`src/rtl/zigbee_fifo_pkg.sv`:
```
// Shared definitions for the transmit and receive byte FIFOs.
package zigbee_fifo_pkg;

  // Serializer / deserializer state.
  typedef enum logic {
    IDLE  = 1'b0,
    SHIFT = 1'b1
  } ser_state_e;

  localparam int unsigned DefaultWidth     = 8;
  localparam int unsigned DefaultDepth     = 64;
  localparam int unsigned DefaultClkPerBit = 4;

  // Pointer width: address bits plus one wrap bit.
  function automatic int unsigned ptr_w(input int unsigned depth);
    return $clog2(depth) + 1;
  endfunction

  // Counter width able to hold 0..n-1, never narrower than one bit.
  function automatic int unsigned cnt_w(input int unsigned n);
    return (n > 1) ? $clog2(n) : 1;
  endfunction

endpackage

```
`src/rtl/fifo_tx_serializer.sv`:
```
// Parallel-in/serial-out back end: shifts each loaded byte out LSB-first,
// holding every bit for CLK_PER_BIT cycles, with back-to-back frames.
module fifo_tx_serializer
  import zigbee_fifo_pkg::*;
#(
  parameter int unsigned WIDTH       = DefaultWidth,
  parameter int unsigned CLK_PER_BIT = DefaultClkPerBit
) (
  input  logic             clk,
  input  logic             reset,
  input  logic             tx_enable,
  input  logic             fifo_empty,
  input  logic             load,
  input  logic [WIDTH-1:0] byte_in,
  output logic             req_pop,
  output logic             data_out,
  output logic             data_valid,
  output logic             tx_busy
);

  localparam int unsigned ClkCntW = cnt_w(CLK_PER_BIT);
  localparam int unsigned BitCntW = cnt_w(WIDTH);
  localparam logic [ClkCntW-1:0] ClkLast = ClkCntW'(CLK_PER_BIT - 1);
  localparam logic [BitCntW-1:0] BitLast = BitCntW'(WIDTH - 1);

  ser_state_e         state_q, state_d;
  logic [WIDTH-1:0]   shreg_q, shreg_d;
  logic [BitCntW-1:0] bit_cnt_q, bit_cnt_d;
  logic [ClkCntW-1:0] clk_cnt_q, clk_cnt_d;
  logic               bit_end;
  logic               frame_end;

  assign bit_end   = (state_q == SHIFT) && (clk_cnt_q == ClkLast);
  assign frame_end = bit_end && (bit_cnt_q == BitLast);

  // Ask storage for a byte when idle or on the final cycle of a frame.
  assign req_pop = tx_enable && !fifo_empty && ((state_q == IDLE) || frame_end);

  // Next-state, shift register and bit/clock counters.
  always_comb begin
    state_d   = state_q;
    shreg_d   = shreg_q;
    bit_cnt_d = bit_cnt_q;
    clk_cnt_d = clk_cnt_q;
    unique case (state_q)
      IDLE: begin
        if (load) begin
          shreg_d   = byte_in;
          bit_cnt_d = '0;
          clk_cnt_d = '0;
          state_d   = SHIFT;
        end
      end
      SHIFT: begin
        if (bit_end) begin
          clk_cnt_d = '0;
          shreg_d   = shreg_q >> 1;
          bit_cnt_d = bit_cnt_q + 1'b1;
          if (frame_end) begin
            if (load) begin
              // Next frame starts with no idle gap.
              shreg_d   = byte_in;
              bit_cnt_d = '0;
            end else begin
              state_d = IDLE;
            end
          end
        end else begin
          clk_cnt_d = clk_cnt_q + 1'b1;
        end
      end
      default: state_d = IDLE;
    endcase
  end

  // Serializer state register with synchronous reset.
  always_ff @(posedge clk) begin
    if (reset) begin
      state_q   <= IDLE;
      shreg_q   <= '0;
      bit_cnt_q <= '0;
      clk_cnt_q <= '0;
    end else begin
      state_q   <= state_d;
      shreg_q   <= shreg_d;
      bit_cnt_q <= bit_cnt_d;
      clk_cnt_q <= clk_cnt_d;
    end
  end

  // Frame outputs are only meaningful while shifting.
  always_comb begin
    data_valid = (state_q == SHIFT);
    tx_busy    = (state_q == SHIFT);
    data_out   = (state_q == SHIFT) && shreg_q[0];
  end

endmodule

```
`src/rtl/fifo_tx.sv`:
```
// Transmit byte FIFO: APB write-only front end, circular storage with
// wrap-bit pointers, and a serializer draining bytes when tx_enable is high.
module fifo_tx
  import zigbee_fifo_pkg::*;
#(
  parameter int unsigned WIDTH       = DefaultWidth,
  parameter int unsigned DEPTH       = DefaultDepth,
  parameter int unsigned CLK_PER_BIT = DefaultClkPerBit
) (
  input  logic                      clk,
  input  logic                      reset,
  input  logic                      psel,
  input  logic                      penable,
  input  logic                      pwrite,
  input  logic [WIDTH-1:0]          pwdata,
  output logic                      pready,
  output logic                      pslverr,
  input  logic                      tx_enable,
  output logic                      data_out,
  output logic                      data_valid,
  output logic                      tx_busy,
  output logic                      full,
  output logic                      empty,
  output logic [ptr_w(DEPTH)-1:0]   level
);

  localparam int unsigned PtrW  = ptr_w(DEPTH);
  localparam int unsigned AddrW = PtrW - 1;

  logic [WIDTH-1:0] mem_q [DEPTH];
  logic [PtrW-1:0]  wr_ptr_q, wr_ptr_d;
  logic [PtrW-1:0]  rd_ptr_q, rd_ptr_d;
  logic             access;
  logic             wr_en;
  logic             pop;
  logic [WIDTH-1:0] rd_byte;

  // Flags come from pre-edge pointers, so a write into an empty FIFO is not
  // popped in the same cycle and a write while full is refused even on a pop.
  always_comb begin
    empty  = (wr_ptr_q == rd_ptr_q);
    full   = (wr_ptr_q[AddrW-1:0] == rd_ptr_q[AddrW-1:0]) &&
             (wr_ptr_q[AddrW] != rd_ptr_q[AddrW]);
    level  = wr_ptr_q - rd_ptr_q;
    access = psel && penable;
    wr_en  = access && pwrite && !full;
    // Reads are unsupported; writes while full are dropped.
    pslverr = access && (!pwrite || full);
    pready  = 1'b1;
    rd_byte = mem_q[rd_ptr_q[AddrW-1:0]];
  end

  // Pointer next-state; both may move in one cycle.
  always_comb begin
    wr_ptr_d = wr_ptr_q;
    rd_ptr_d = rd_ptr_q;
    if (wr_en) wr_ptr_d = wr_ptr_q + 1'b1;
    if (pop)   rd_ptr_d = rd_ptr_q + 1'b1;
  end

  // Pointer registers with synchronous reset.
  always_ff @(posedge clk) begin
    if (reset) begin
      wr_ptr_q <= '0;
      rd_ptr_q <= '0;
    end else begin
      wr_ptr_q <= wr_ptr_d;
      rd_ptr_q <= rd_ptr_d;
    end
  end

  // Storage array; contents need no reset since the pointers gate them.
  always_ff @(posedge clk) begin
    if (wr_en) mem_q[wr_ptr_q[AddrW-1:0]] <= pwdata;
  end

  fifo_tx_serializer #(
    .WIDTH       (WIDTH),
    .CLK_PER_BIT (CLK_PER_BIT)
  ) u_serializer (
    .clk        (clk),
    .reset      (reset),
    .tx_enable  (tx_enable),
    .fifo_empty (empty),
    .load       (pop),
    .byte_in    (rd_byte),
    .req_pop    (pop),
    .data_out   (data_out),
    .data_valid (data_valid),
    .tx_busy    (tx_busy)
  );

endmodule

```
`config.mk`:
```
export PLATFORM = asap7
export DESIGN_NAME = fifo_tx
export DESIGN_NICKNAME = d
export VERILOG_FILES = /design/src/rtl/zigbee_fifo_pkg.sv /design/src/rtl/fifo_tx_serializer.sv /design/src/rtl/fifo_tx.sv
export SDC_FILE = /design/constraint.sdc
export NUM_CORES = 1
export LEC_CHECK = 0
export ABC_CLOCK_PERIOD_IN_PS = 350
export BUFFER_PORTS_ARGS = -buffer_cell BUFx4_ASAP7_75t_R
export CAP_MARGIN = 20
export CORE_AREA = 1 1 32 32.2
export CORNER = BC
export DETAILED_ROUTE_END_ITERATION = 8
export DIE_AREA = 0 0 33 33.2
export SYNTH_ARGS = -nofsm -noshare
export SYNTH_HDL_FRONTEND = slang
export SYNTH_SLANG_ARGS = --single-unit
```
`constraint.sdc`:
```
# times in ps, capacitances in fF
create_clock -name clk -period 350 [get_ports clk]
set_input_delay 35 -clock clk [delete_from_list [all_inputs] [get_ports clk]]
set_output_delay 35 -clock clk [all_outputs]
set_load 1 [all_outputs]
```
After elaboration in Yosys (flattened, before gate mapping):

Memories as Yosys holds them, arrays and structs flattened. A register that Yosys moved wholly into a read port is not among the register bits.
Index checks and enable logic that the tools add are counted.
Widths: inputs -> output; s select.

* add/sub/neg operators: 5
* eq/ne operators: 7
* muxes and demuxes: 21
* bitwise logic cells: 1
* reduce and logical (&&, ||, !) cells: 16

Operators with widths (count)
* $mux 8: 4
* $pmux 8 s2: 1
* $add 7x1->7 const B: 2
* $mux 3: 4
* $mux 6: 2
* $logic_and 1x1->1: 10
* $eq 7x7->1: 1
* $sub 7x7->7: 1
* $eq 6x6->1: 1
* $pmux 3 s2: 1
* $mux 1: 5
* $mux 2: 2
* $ne 2x2->1 const B: 2
* $pmux 2 s2: 1
* $add 3x1->3 const B: 1
* $eq 3x3->1 const B: 1
* $logic_not 1->1: 3
* $add 2x1->2 const B: 1
* $eq 2x2->1 const B: 1
* $logic_or 1x1->1: 2
* $pmux 1 s2: 1
* $reduce_and 2->1: 1
* $ne 1x1->1: 1
* $not 1->1: 1

* register bits: 28
* memory bits (writable): 512
* bits of input ports: 14
* logic and storage cells: 57
* memories kept: 1

Memory list
* mem_q: depth 64, bits a word 8, rd ports 1, clocked after memory_dff 1, write ports 1, RTL line fifo_tx.sv:30 `logic [WIDTH-1:0] mem_q [DEPTH];`

Logic depth before layout (Yosys ltp):

Gate-level depths: netlist of run 1.

* word-level depth: 9
* mapped depth: 12
* depth with buffers taken out: 8

Hierarchy:

From an unflattened synthesis of run 1, not the netlist that was laid out.

* cell total of the unflattened synthesis: 2983
* area, all modules: 382.885 sq um

By module, submodules not included
* fifo_tx: instances 1, cells each 2903, area an instance 371.834 sq um, seq. area each 155.131 sq um
* fifo_tx_serializer: instances 1, cells each 80, area an instance 11.052 sq um, seq. area each 4.082 sq um

Worst setup path after synthesis of run 1:

OpenSTA, ideal clock, no wires.

* path kind: register to register
* start point: register rd_ptr_q[2]
* end point: register rd_ptr_q[6]
* arrival: 260.3 ps
* required time: 335.1 ps
* slack: 74.8 ps
* cell stages (with the launch flop): 10
* buffers on the path: 1
* cells stage by stage: DFFHQNx1 -> BUFx2 -> XNOR2x2 -> AND4x1 -> AO31x2 -> OR3x1 -> OR4x1 -> OR3x1 -> XOR2x2 -> AND2x4

* word-level cells in the longest chain between the ends: 4
* elaborated cells between the ends (all ways): 5

Ends and longest elaborated chain
* from (decl): RTL line fifo_tx.sv:32 `logic [PtrW-1:0] rd_ptr_q, rd_ptr_d;`
* from (signal assigned): RTL line fifo_tx.sv:68 `rd_ptr_q <= rd_ptr_d;`
* branches (longest 4 deep; another with $add 7x1->7)

Parallel ways; which one is timed is not known.
A chain may end at the register's enable or synchronous reset.

Worst setup path in the final report of run 1:

* start point: register wr_ptr_q[0]
* end point: output level[6]

* word-level cells in the longest chain between the ends: 1

Ends and longest elaborated chain
* from (decl): RTL line fifo_tx.sv:31 `logic [PtrW-1:0] wr_ptr_q, wr_ptr_d;`
* from (signal assigned): RTL line fifo_tx.sv:67 `wr_ptr_q <= wr_ptr_d;`
* $sub 7x7->7: RTL line fifo_tx.sv:44 `level = wr_ptr_q - rd_ptr_q;`
* to (decl): RTL line fifo_tx.sv:24 `output logic [ptr_w(DEPTH)-1:0] level`

Every way passes these cells.

==> metrics.md, run 1 <==
| Metric | Value |
|---|---|
| Result of the run | `finished, final reports clean` |
| Average vias per placed instance | `8.22` |
| Final Instance Area | `389 µm²` |
| Crit. End Element | `primary output` |
| TNS Setup | `0 ps` |
| Yosys Warn Count | `1` |
| Crit Path Max Fanout | `2` |
| X dimension of the die | `33 µm` |
| Number of DRC violations after detailed routing | `0` |
| Max-cap violations | `0` |
| Final GP Congestion | `0.566` |
| Startpoint type of the worst setup path | `register` |
| Number of levels the H-tree was split into | `1` |
| Category of the critical setup timing path | `reg -> out` |
| Post-DP Area | `376 µm²` |
| Slew Limit Fails | `0` |
| Biggest area consumer among synthesized cells | `DFFHQNx1` |
| Final Non-Filler Cells | `3167` |
| Core region area | `961 µm²` |
| Clock net sink count | `546` |
| Number of synthesized register bits | `546` |
| Synth area leaders | `DFFHQNx1 (42%), NAND2x1 (11%), AO21x1 (7.8%), OA21x2 (6.8%), OA211x2 (6.8%)` |
| Fraction of post-synthesis cell area in the top cell type by area | `41.7%` |
| Min-Delay Path Class | `in -> reg` |
| Initial core utilization | `39.7%` |
| Post-Place Cells | `3103` |
| Global-route wire length before repair | `13200 µm` |
| Post-layout net count | `2875` |
| Half-perimeter wire length after detailed placement | `5530 µm` |
| Gate count after technology mapping | `2992` |
| CTS Root Cell | `BUFx8` |
| Async set-reset flop share out of synthesis | `0%` |
| Arrival time reported for the critical path endpoint | `304 ps` |
| Net count after synthesis | `3009` |
| Post-route antenna net violation count | `0` |
| Length of the first detailed-routing pass in iterations | `4` |
| Worst-Margin Slew | `221 ps` |
| Area Growth Syn to Fin | `2.06%` |
| GRT overflow | `0` |
| Peak supply drop | `5.20 mV` |
| Pin count of the biggest net entering global routing | `80` |
| Initial DRC count | `694` |
| Worst Clk Skew | `12.7 ps` |
| Maximum clock path buffer count | `3` |
| Total power divided by cell area | `12000 nW/µm²` |
| F_max | `2950 MHz` |
| Clock latency reported for the late side of the worst-skew pair | `82 ps` |
| Count of buffers from port buffering | `26` |
| Die Y | `33.2 µm` |
| Max-Slew Margin vs Limit | `31.1%` |
| Count of endpoints failing hold in the final timing report | `0` |
| Fraction of final layout cells sized beyond drive strength 1 | `27.9%` |
| Diodes inserted | `0` |
| Unrepaired setup endpoints after global routing | `false` |
| Worst reg-to-reg setup slack | `17 ps` |
| Filler cells | `4484` |
| Required time of the critical path | `315 ps` |
| Total Wirelength | `8920 µm` |
| Num CTS Buffers | `29` |
| Reported leakage power | `282 nW` |
| Most common cell in the synthesized netlist | `DFFHQNx1` |
| Count of cell types in the netlist | `44` |
| DR WL/cell | `2.82 µm` |
| Seq/Total Area, Yosys | `41.7%` |
| Commonest cells in the synthesized netlist | `DFFHQNx1 (546), NAND2x1 (475), AO21x1 (339)` |
| Final Critical Period | `339 ps` |
| Clock-pin slew on the worst setup and hold paths | `17 ps` |
| Die ar. | `1100 µm²` |
| TritonCTS clock tree | `built` |
| Vias in the first global route | `22.8k` |
| Fraction of the cycle the final worst path needs | `97.0%` |
| Combined area of all synthesized cells | `381 µm²` |
| Ys flop type | `DFFHQNx1` |
| Final Setup Violations | `0` |
| Mean post-synth cell area | `0.127 µm²` |
| Std-Cell Rows | `115` |
| I/O pin count | `28` |
| WHS | `2.29 ps` |
| All-Layer GR Usage | `9.50%` |
| Vias post-DR | `26.0k` |
-- per-layer routing --
layer  vias up  wire length [µm]  global-route usage, %
M2       14800              3850                   25.0
M5           0                93                  0.993
M3        1462              4210                   19.0
M4          66               769                   1.29
M6           0                 0                      0
M7           -                 0                      0
M1        9729                 -                      -
-- metrics by stage --
| stage | utilization (%) | total power [mW] | setup slack (ps) |
|---|---|---|---|
| final | 40.5 | 4.67 | 10.5 |
| after global routing | 40.5 | 4.76 | 0.145 |
| after global placement | 39.2 | 3.00 | 35.9 |
| after floorplan | - | 2.94 | 74.8 |
| after CTS | 40.5 | 4.68 | 1.17 |
| after detailed placement | 39.2 | 3.00 | 31.5 |
-- registers in the layout (all words and copies together), names as in the netlist, named ones only --
| signal | cells |
|---|---|
| u_serializer.shreg_q | 8 |
| u_serializer.bit_cnt_q | 3 |
| mem_q | 512 |
| u_serializer.clk_cnt_q | 2 |
| u_serializer.data_valid | 1 |
| wr_ptr_q | 7 |
| rd_ptr_q | 7 |
-- critical path: stages (launching register included) --
cell      delay, ps
DFFHQNx1         41
BUFx3            15
AND2x2           16
FAx1             18
MAJx2            25
MAJx2            23
MAJx2            21
MAJx2            21
XOR2x2           24
BUFx4            17
-- cells in the final DEF (no fill, tap or decap), types with 17 or more instances in the layout --
master	synthesis	layout
BUFx16f	0	26
NAND2x1	475	475
NAND2x2	30	30
OA211x2	221	221
BUFx6f	24	17
OA21x2	253	253
OR3x1	79	79
NOR2x1	196	196
BUFx3	43	55
AO33x2	17	17
AND3x1	150	150
AND2x2	33	33
BUFx4	0	26
INVx1	224	223
DFFHQNx1	546	543
AO21x1	339	339
AO21x2	28	28
-- cell families after synthesis --
| logic type | synth area share, % |
|---|---|
| simple gates | 24.3 |
| compound gates | 24.2 |
| flops | 41.7 |
| buf+inv | 8.62 |
| xor+xnor | 0.799 |
| fa+ha+maj | 0.298 |
| other cells | 0.0115 |
-- path summary, 6_finish.rpt --
kind,start,cells after the start,endpoint
setup / recovery,wr_ptr_q[0]$_SDFFE_PP0P_,9,level[6]
hold / removal,pwdata[0],2,mem_q[40][0]$_DFFE_PP_
setup reg to reg,rd_ptr_q[1]$_SDFFE_PP0P_,8,mem_q[51][1]$_DFFE_PP_
hold reg to reg,mem_q[31][1]$_DFFE_PP_,1,mem_q[31][1]$_DFFE_PP_
-- what timing repair did --
| item | 4_1_cts | 5_1_grt |
|---|---|---|
| setup endpoints to repair | 1 | 1 |
| gates cloned | 0 | 0 |
| hold buffers | 5 | 0 |
| pin swaps | 1 | 0 |
| setup buffers | 3 | 4 |
| gates resized for setup | 2 | 0 |
| endpoints found under the hold margin | 7 | 0 |
-- area by class of cell --
cell class | instances | area (µm²) | area share (%)
clock buffers | 43 | 10.9 | 2.80
clock inverters | 9 | 1.05 | 0.270
inverters | 227 | 10.0 | 2.57
multi-input cells | 1950 | 189 | 48.6
flip-flops and latches | 546 | 159 | 40.9
well taps | 288 | 8.40 | 2.16
tie cells | 1 | 0.0437 | 0.0112
repair buffers | 103 | 10.3 | 2.65
-- power breakdown --
group	switching (mW)	leakage [nW]	internal [mW]
Sequential	0.0241	75.0	2.41
Combinational	0.268	195	0.222
Clock	0.856	11.3	0.887
Total	1.15	282	3.52
No activity file was read; power rests on OpenSTA's default activity.
==> run 2: changes to the inputs <==
CORE_AREA = 2 2 33 33.2   (was 1 1 32 32.2)
DIE_AREA = 0 0 35 35.2   (was 0 0 33 33.2)
MAX_ROUTING_LAYER = M5   (was not set)
==> run 2 against run 1 <==
- clock power increased by 5%
- clock skew decreased by 3.2 ps
- count of clock-buffer cells in the layout decreased by 2
- first-iteration DRC count increased by 1.2%
- combinational power decreased by 1%
- worst setup slack improved by 1.3 ps
- hold slack improved by 5.1 ps
- cell area about the same
- sequential share of layout area about the same
- critical path depth unchanged
- register-to-register slack improved by 8 ps
- core utilization increased by 0.36 points
- largest cell class unchanged
==> metrics.md, run 2 (synthesis results as in run 1) <==
| Metric | Value |
|---|---|
| Commonest non-fill, non-tap cells in the layout | `DFFHQNx1 (542), NAND2x1 (475), AO21x1 (339) (was DFFHQNx1 (543), NAND2x1 (475), AO21x1 (339))` |
| Required time of the critical path | `315 ps (about the same)` |
| Unrepaired setup endpoints after global routing | `false (unchanged)` |
| DR WL/cell | `2.84 µm (was 2.82 µm)` |
| Crit. End Element | `primary output (unchanged)` |
| Global-route wire length before repair | `13200 µm (about the same)` |
| Top Layer Used | `M5 (unchanged)` |
| Total power divided by cell area | `12200 nW/µm² (was 12000 nW/µm²)` |
| Max-cap violations | `0 (unchanged)` |
| Final core utilization | `40.9% (was 40.5%)` |
| Filler cells | `4433 (was 4484)` |
| Fraction of the cycle the final worst path needs | `96.6% (was 97.0%)` |
| Number of DRC violations after detailed routing | `0 (unchanged)` |
| Clock-pin slew on the worst setup and hold paths | `14 ps (was 17 ps)` |
| Core region area | `952 µm² (was 961 µm²)` |
| Worst Clk Skew | `9.55 ps (was 12.7 ps)` |
| X dimension of the die | `35 µm (was 33 µm)` |
| F_max | `2960 MHz (was 2950 MHz)` |
| Diodes inserted | `0 (unchanged)` |
| Average vias per placed instance | `8.14 (was 8.22)` |
| Maximum clock path buffer count | `3 (unchanged)` |
| M4 Wirelength | `809 µm (was 769 µm)` |
| Max-Slew Margin vs Limit | `40.0% (was 31.1%)` |
| Vias in the first global route | `22.4k (was 22.8k)` |
| Category of the critical setup timing path | `reg -> out (unchanged)` |
| Fraction of final layout cells sized beyond drive strength 1 | `27.7% (was 27.9%)` |
| WHS | `7.38 ps (was 2.29 ps)` |
| TNS Setup | `0 ps (unchanged)` |
| Total Wirelength | `8970 µm (was 8920 µm)` |
| Post-layout net count | `2868 (was 2875)` |
| Clk pwr share | `38.5% (was 37.4%)` |
| Clock latency reported for the late side of the worst-skew pair | `79 ps (was 82 ps)` |
| Initial DRC count | `702 (was 694)` |
| Vias post-DR | `25.7k (was 26.0k)` |
| Number of levels the H-tree was split into | `1 (unchanged)` |
| Arrival time reported for the critical path endpoint | `303 ps (was 304 ps)` |
| Internal power | `3.58 mW (was 3.52 mW)` |
| Count of buffers from port buffering | `26 (unchanged)` |
| Final Critical Period | `338 ps (was 339 ps)` |
| M2 wire length | `3820 µm (was 3850 µm)` |
| Post-route antenna net violation count | `0 (unchanged)` |
| CTS Root Cell | `BUFx8 (unchanged)` |
| Die ar. | `1230 µm² (was 1100 µm²)` |
| All-Layer GR Usage | `10.9% (was 9.50%)` |
| Pin count of the biggest net entering global routing | `71 (was 80)` |
| Length of the first detailed-routing pass in iterations | `4 (unchanged)` |
| Die Y | `35.2 µm (was 33.2 µm)` |
| Worst-Margin Slew | `192 ps (was 221 ps)` |
| Part of the power in combinational logic | `10.2% (was 10.5%)` |
| Std-Cell Rows | `114 (was 115)` |
| TritonCTS clock tree | `built (unchanged)` |
| Switching power share of the total | `24.5% (was 24.6%)` |
| Final GP Congestion | `0.623 (was 0.566)` |
| Crit Path Max Fanout | `3 (was 2)` |
| Slew Limit Fails | `0 (unchanged)` |
| NetSw | `1.16 mW (was 1.15 mW)` |
| Final Setup Violations | `0 (unchanged)` |
| Clock net sink count | `546 (unchanged)` |
| Area Growth Syn to Fin | `2.08% (was 2.06%)` |
| I/O pin count | `28 (unchanged)` |
| Initial core utilization | `40.1% (was 39.7%)` |
| Peak supply drop | `5.89 mV (was 5.20 mV)` |
| Startpoint type of the worst setup path | `register (unchanged)` |
| Max reg flops | `512 (unchanged)` |
| Result of the run | `finished, final reports clean (unchanged)` |
| Num CTS Buffers | `29 (unchanged)` |
| Reported leakage power | `281 nW (was 282 nW)` |
| Leading cell type in the layout, fill and taps excluded | `DFFHQNx1 (unchanged)` |
| GRT overflow | `0 (unchanged)` |
| Sequential fraction of design power | `51.3% (was 52.1%)` |
| Min-Delay Path Class | `in -> reg (unchanged)` |
| Half-perimeter wire length after detailed placement | `5600 µm (was 5530 µm)` |
| Power consumption | `4.75 mW (was 4.67 mW)` |
| Sum of M3 wire segment lengths after detailed routing | `4230 µm (was 4210 µm)` |
| Count of endpoints failing hold in the final timing report | `0 (unchanged)` |
==> run 2: area by class of cell <==
cell class / count / area (µm²) / area share (%)
clock buffers: 41 / 11.6 / 2.97
tie cells: 1 / 0.0437 / 0.0112
flip-flops and latches: 546 / 159 / 40.9
inverters: 227 / 10.0 / 2.57
repair buffers: 96 / 9.64 / 2.48
clock inverters: 11 / 1.18 / 0.303
well taps: 286 / 8.34 / 2.14
multi-input cells: 1950 / 189 / 48.6
==> run 2: worst max-delay path, cell delays in order (launching register included) <==
cell	delay [ps]
DFFHQNx1	43
INVx1	11
AND2x2	17
FAx1	21
MAJx2	27
MAJx2	23
MAJx2	21
MAJx2	20
XOR2x2	24
BUFx4	17
==> run 2: per-stage QoR <==
| step | setup slack, ps | instances | cell area [µm²] |
|---|---|---|---|
| global route | 0.0631 | 3158 | 389 |
| global placement | 48.5 | 3097 | 376 |
| CTS | 0.379 | 3155 | 389 |
| finish | 11.8 | 3158 | 389 |
| floorplan | 74.8 | 2992 | 381 |
| detailed placement | 45.0 | 3097 | 376 |
==> run 2: path summary, 6_finish.rpt <==
check                      startpoint                                    to  slack [ps]  cells past startpoint
max          rd_ptr_q[0]$_SDFFE_PP0P_                              level[6]          12                      9
min                         pwdata[5]                 mem_q[4][5]$_DFFE_PP_           7                      2
max reg2reg                  register  u_serializer.shreg_q[3]$_SDFFE_PP0P_          26                      9
min reg2reg    mem_q[31][0]$_DFFE_PP_                mem_q[31][0]$_DFFE_PP_          39                      1
==> run 2: layer usage <==
metal / vias to the layer above / global-route usage (%)
M7: - / -
M6: 0 / -
M3: 1391 / 16.7
M5: 0 / 0.911
M1: 9716 / -
M2: 14500 / 21.3
M4: 70 / 1.58
==> run 2: power groups by stage <==
stage | clock network [mW] | registers, mW | logic [mW]
after floorplan | 0 | 2.51 | 0.426
after global placement | 0 | 2.52 | 0.477
after detailed placement | 0 | 2.52 | 0.478
after CTS | 1.84 | 2.44 | 0.482
after global routing | 1.90 | 2.43 | 0.502
final | 1.83 | 2.43 | 0.484
==> run 2: repair_timing <==
item | CTS | global route
gates resized for setup | 2 | 0
endpoints found under the hold margin | 7 | 0
hold buffers | 5 | 0
pin swaps | 1 | 1
cloned | 0 | 0
setup endpoints to repair | 1 | 1
setup buffers | 1 | 3
==> run 3: changes to the inputs <==
PLACE_DENSITY = 0.63   (was not set)
REMOVE_ABC_BUFFERS = 1   (was not set)
==> run 3 against run 2 <==
- clock skew rose by 1.8 ps
- worst setup slack got worse by 1.7 ps
- non-clock buffer count did not move
- total power rose by 0.75%
- core utilization barely moved
- sequential power barely moved
- flip-flop and latch count did not move
- via count rose by 0.18%
- cell area barely moved
- largest cell class unchanged
==> metrics.md, run 3 (synthesis results as in run 1) <==
| Metric | Value |
|---|---|
| Post-DP Area | `376 µm² (about the same)` |
| I/O pin count | `28 (unchanged)` |
| FF/Latch Area | `159 µm² (unchanged)` |
| Half-perimeter wire length after detailed placement | `5500 µm (was 5600 µm)` |
| Initial core utilization | `40.1% (unchanged)` |
| Final Setup Violations | `0 (unchanged)` |
| Area used by multi-input combinational logic | `189 µm² (unchanged)` |
| DR WL/cell | `2.82 µm (was 2.84 µm)` |
| Max-cap violations | `0 (unchanged)` |
| Std-Cell Rows | `114 (unchanged)` |
| Length of the first detailed-routing pass in iterations | `4 (unchanged)` |
| Count of endpoints failing hold in the final timing report | `0 (unchanged)` |
| Power consumption | `4.78 mW (was 4.75 mW)` |
| Result of the run | `finished, final reports clean (unchanged)` |
| Reported leakage power | `282 nW (was 281 nW)` |
| Crit path max-delay cell type | `DFFHQNx1 (unchanged)` |
| Required time of the critical path | `315 ps (about the same)` |
| F_max | `2940 MHz (was 2960 MHz)` |
| Crit. End Element | `primary output (unchanged)` |
| Slew Limit Fails | `0 (unchanged)` |
| Vias post-DR | `25.8k (was 25.7k)` |
| Total power divided by cell area | `12300 nW/µm² (was 12200 nW/µm²)` |
| Final Critical Period | `340 ps (was 338 ps)` |
| X dimension of the die | `35 µm (unchanged)` |
| TritonCTS clock tree | `built (unchanged)` |
| Total Wirelength | `8890 µm (was 8970 µm)` |
| Peak supply drop | `5.75 mV (was 5.89 mV)` |
| Filler cells | `4434 (was 4433)` |
| Unrepaired setup endpoints after global routing | `false (unchanged)` |
| Crit Path Max Fanout | `5 (was 3)` |
| Part of the power in combinational logic | `10.2% (about the same)` |
| Initial DRC count | `693 (was 702)` |
| Arrival time reported for the critical path endpoint | `305 ps (was 303 ps)` |
| Die ar. | `1230 µm² (unchanged)` |
| Final Instance Area | `390 µm² (was 389 µm²)` |
| Pin count of the biggest net entering global routing | `73 (was 71)` |
| Max-Slew Margin vs Limit | `43.8% (was 40.0%)` |
| Area Growth Syn to Fin | `2.13% (was 2.08%)` |
| All-Layer GR Usage | `10.8% (was 10.9%)` |
| Worst Clk Skew | `11.3 ps (was 9.55 ps)` |
| Post-route antenna net violation count | `0 (unchanged)` |
| GRT overflow | `0 (unchanged)` |
| Fraction of final layout cells sized beyond drive strength 1 | `27.7% (about the same)` |
| Switching power share of the total | `23.8% (was 24.5%)` |
| Commonest non-fill, non-tap cells in the layout | `DFFHQNx1 (542), NAND2x1 (475), AO21x1 (339) (unchanged)` |
| NetSw | `1.14 mW (was 1.16 mW)` |
| Fraction of the cycle the final worst path needs | `97.1% (was 96.6%)` |
| Clock-pin slew on the worst setup and hold paths | `16 ps (was 14 ps)` |
| Die Y | `35.2 µm (unchanged)` |
| Cell Chain, Critical Path | `BUFx3, AND2x2, FAx1, MAJx2, MAJx2, MAJx2, MAJx2, XOR2x2, BUFx4 (was INVx1, AND2x2, FAx1, MAJx2, MAJx2, MAJx2, MAJx2, XOR2x2, BUFx4)` |
| Clock latency reported for the late side of the worst-skew pair | `81 ps (was 79 ps)` |
| Global-route wire length before repair | `13100 µm (was 13200 µm)` |
| Most frequent cell on the critical path | `MAJx2 (unchanged)` |
| Category of the critical setup timing path | `reg -> out (unchanged)` |
| Max reg flops | `512 (unchanged)` |
| Sequential fraction of design power | `50.9% (was 51.3%)` |
| CTS Root Cell | `BUFx8 (unchanged)` |
| Internal power | `3.64 mW (was 3.58 mW)` |
| Num CTS Buffers | `29 (unchanged)` |
| Min-Delay Path Class | `in -> reg (unchanged)` |
| Vias in the first global route | `22.1k (was 22.4k)` |
| Average vias per placed instance | `8.16 (was 8.14)` |
| Clock net sink count | `546 (unchanged)` |
| Count of buffers from port buffering | `26 (unchanged)` |
| Post-layout net count | `2868 (unchanged)` |
| Diodes inserted | `0 (unchanged)` |
| Number of levels the H-tree was split into | `1 (unchanged)` |
| Core region area | `952 µm² (unchanged)` |
| Delay of the slowest cell on the worst path | `40 ps (was 43 ps)` |
| Leading cell type in the layout, fill and taps excluded | `DFFHQNx1 (unchanged)` |
| Worst-Margin Slew | `180 ps (was 192 ps)` |
| Startpoint type of the worst setup path | `register (unchanged)` |
| Number of DRC violations after detailed routing | `0 (unchanged)` |
| Clk pwr share | `38.9% (was 38.5%)` |
| Maximum clock path buffer count | `3 (unchanged)` |
| Final GP Congestion | `0.614 (was 0.623)` |
run 3: changes by cell type in the layout (fill, tap and decap cells not counted), sizes merged:
cell and delta:
CKINVDC -1, BUF +5, INV -6
run 3: path summary, 6_finish.rpt:
kind | slack (ps) | end | cells after the start | from
worst max-delay path | 10 | level[6] | 9 | wr_ptr_q[0]$_SDFFE_PP0P_
worst max register to register | 16 | u_serializer.shreg_q[0]$_SDFFE_PP0P_ | 7 | register
worst min register to register | 38 | mem_q[31][0]$_DFFE_PP_ | 1 | mem_q[31][0]$_DFFE_PP_
worst min-delay path | 4 | mem_q[28][5]$_DFFE_PP_ | 2 | pwdata[5]
run 3: repair_timing:
action | 4_1_cts | 5_1_grt
endpoints found under the setup margin | 1 | 1
hold buffers | 4 | 0
pin swaps | 1 | 1
hold endpoints to repair | 7 | 0
setup buffers | 2 | 2
cloned | 0 | 0
gates resized for setup | 0 | 2
run 3: through the flow:
stage                     setup TNS (ps)  setup slack (ps)  instances  util [%]  hold slack, ps
after global routing                   0            0.0585       3156      40.9            5.87
after detailed placement               0              21.9       3098      39.5            38.3
after CTS                              0              1.06       3154      40.9            1.83
after global placement                 0              31.5       3098      39.5            38.4
after floorplan                   -11644             -1482       2724         -            29.7
final                                  0              10.1       3156      40.9            4.01
run 3: layout make-up:
type / instances / share of cell area [%]
inverters: 227 / 2.57
clock buffers: 46 / 3.21
multi-input cells: 1950 / 48.6
well taps: 286 / 2.14
clock inverters: 4 / 0.0823
repair buffers: 96 / 2.51
flip-flops and latches: 546 / 40.9
tie cells: 1 / 0.0112
run 3: power by group through the flow:
stage                     clock, mW  sequential [mW]  combinational, mW
after floorplan                   0             2.58              0.387
after global placement            0             2.52              0.479
after detailed placement          0             2.52              0.480
after CTS                      1.87             2.44              0.485
after global routing           1.93             2.43              0.507
final                          1.86             2.43              0.488
run 3: routing by layer:
metal	wire length, µm	GRT usage (%)
M7	0	-
M2	3730	21.2
M4	843	1.58
M6	0	-
M3	4210	16.7
M5	101	0.777
run 3: critical path: cells and delay by family, from the launching register on:
kind / cells / cell delay [ps]
XOR/XNOR: 1 / 24
adder cells (fa/ha/maj): 5 / 107
AND/OR/NAND/NOR: 1 / 18
flip-flops: 1 / 40
buffers and inverters: 2 / 35
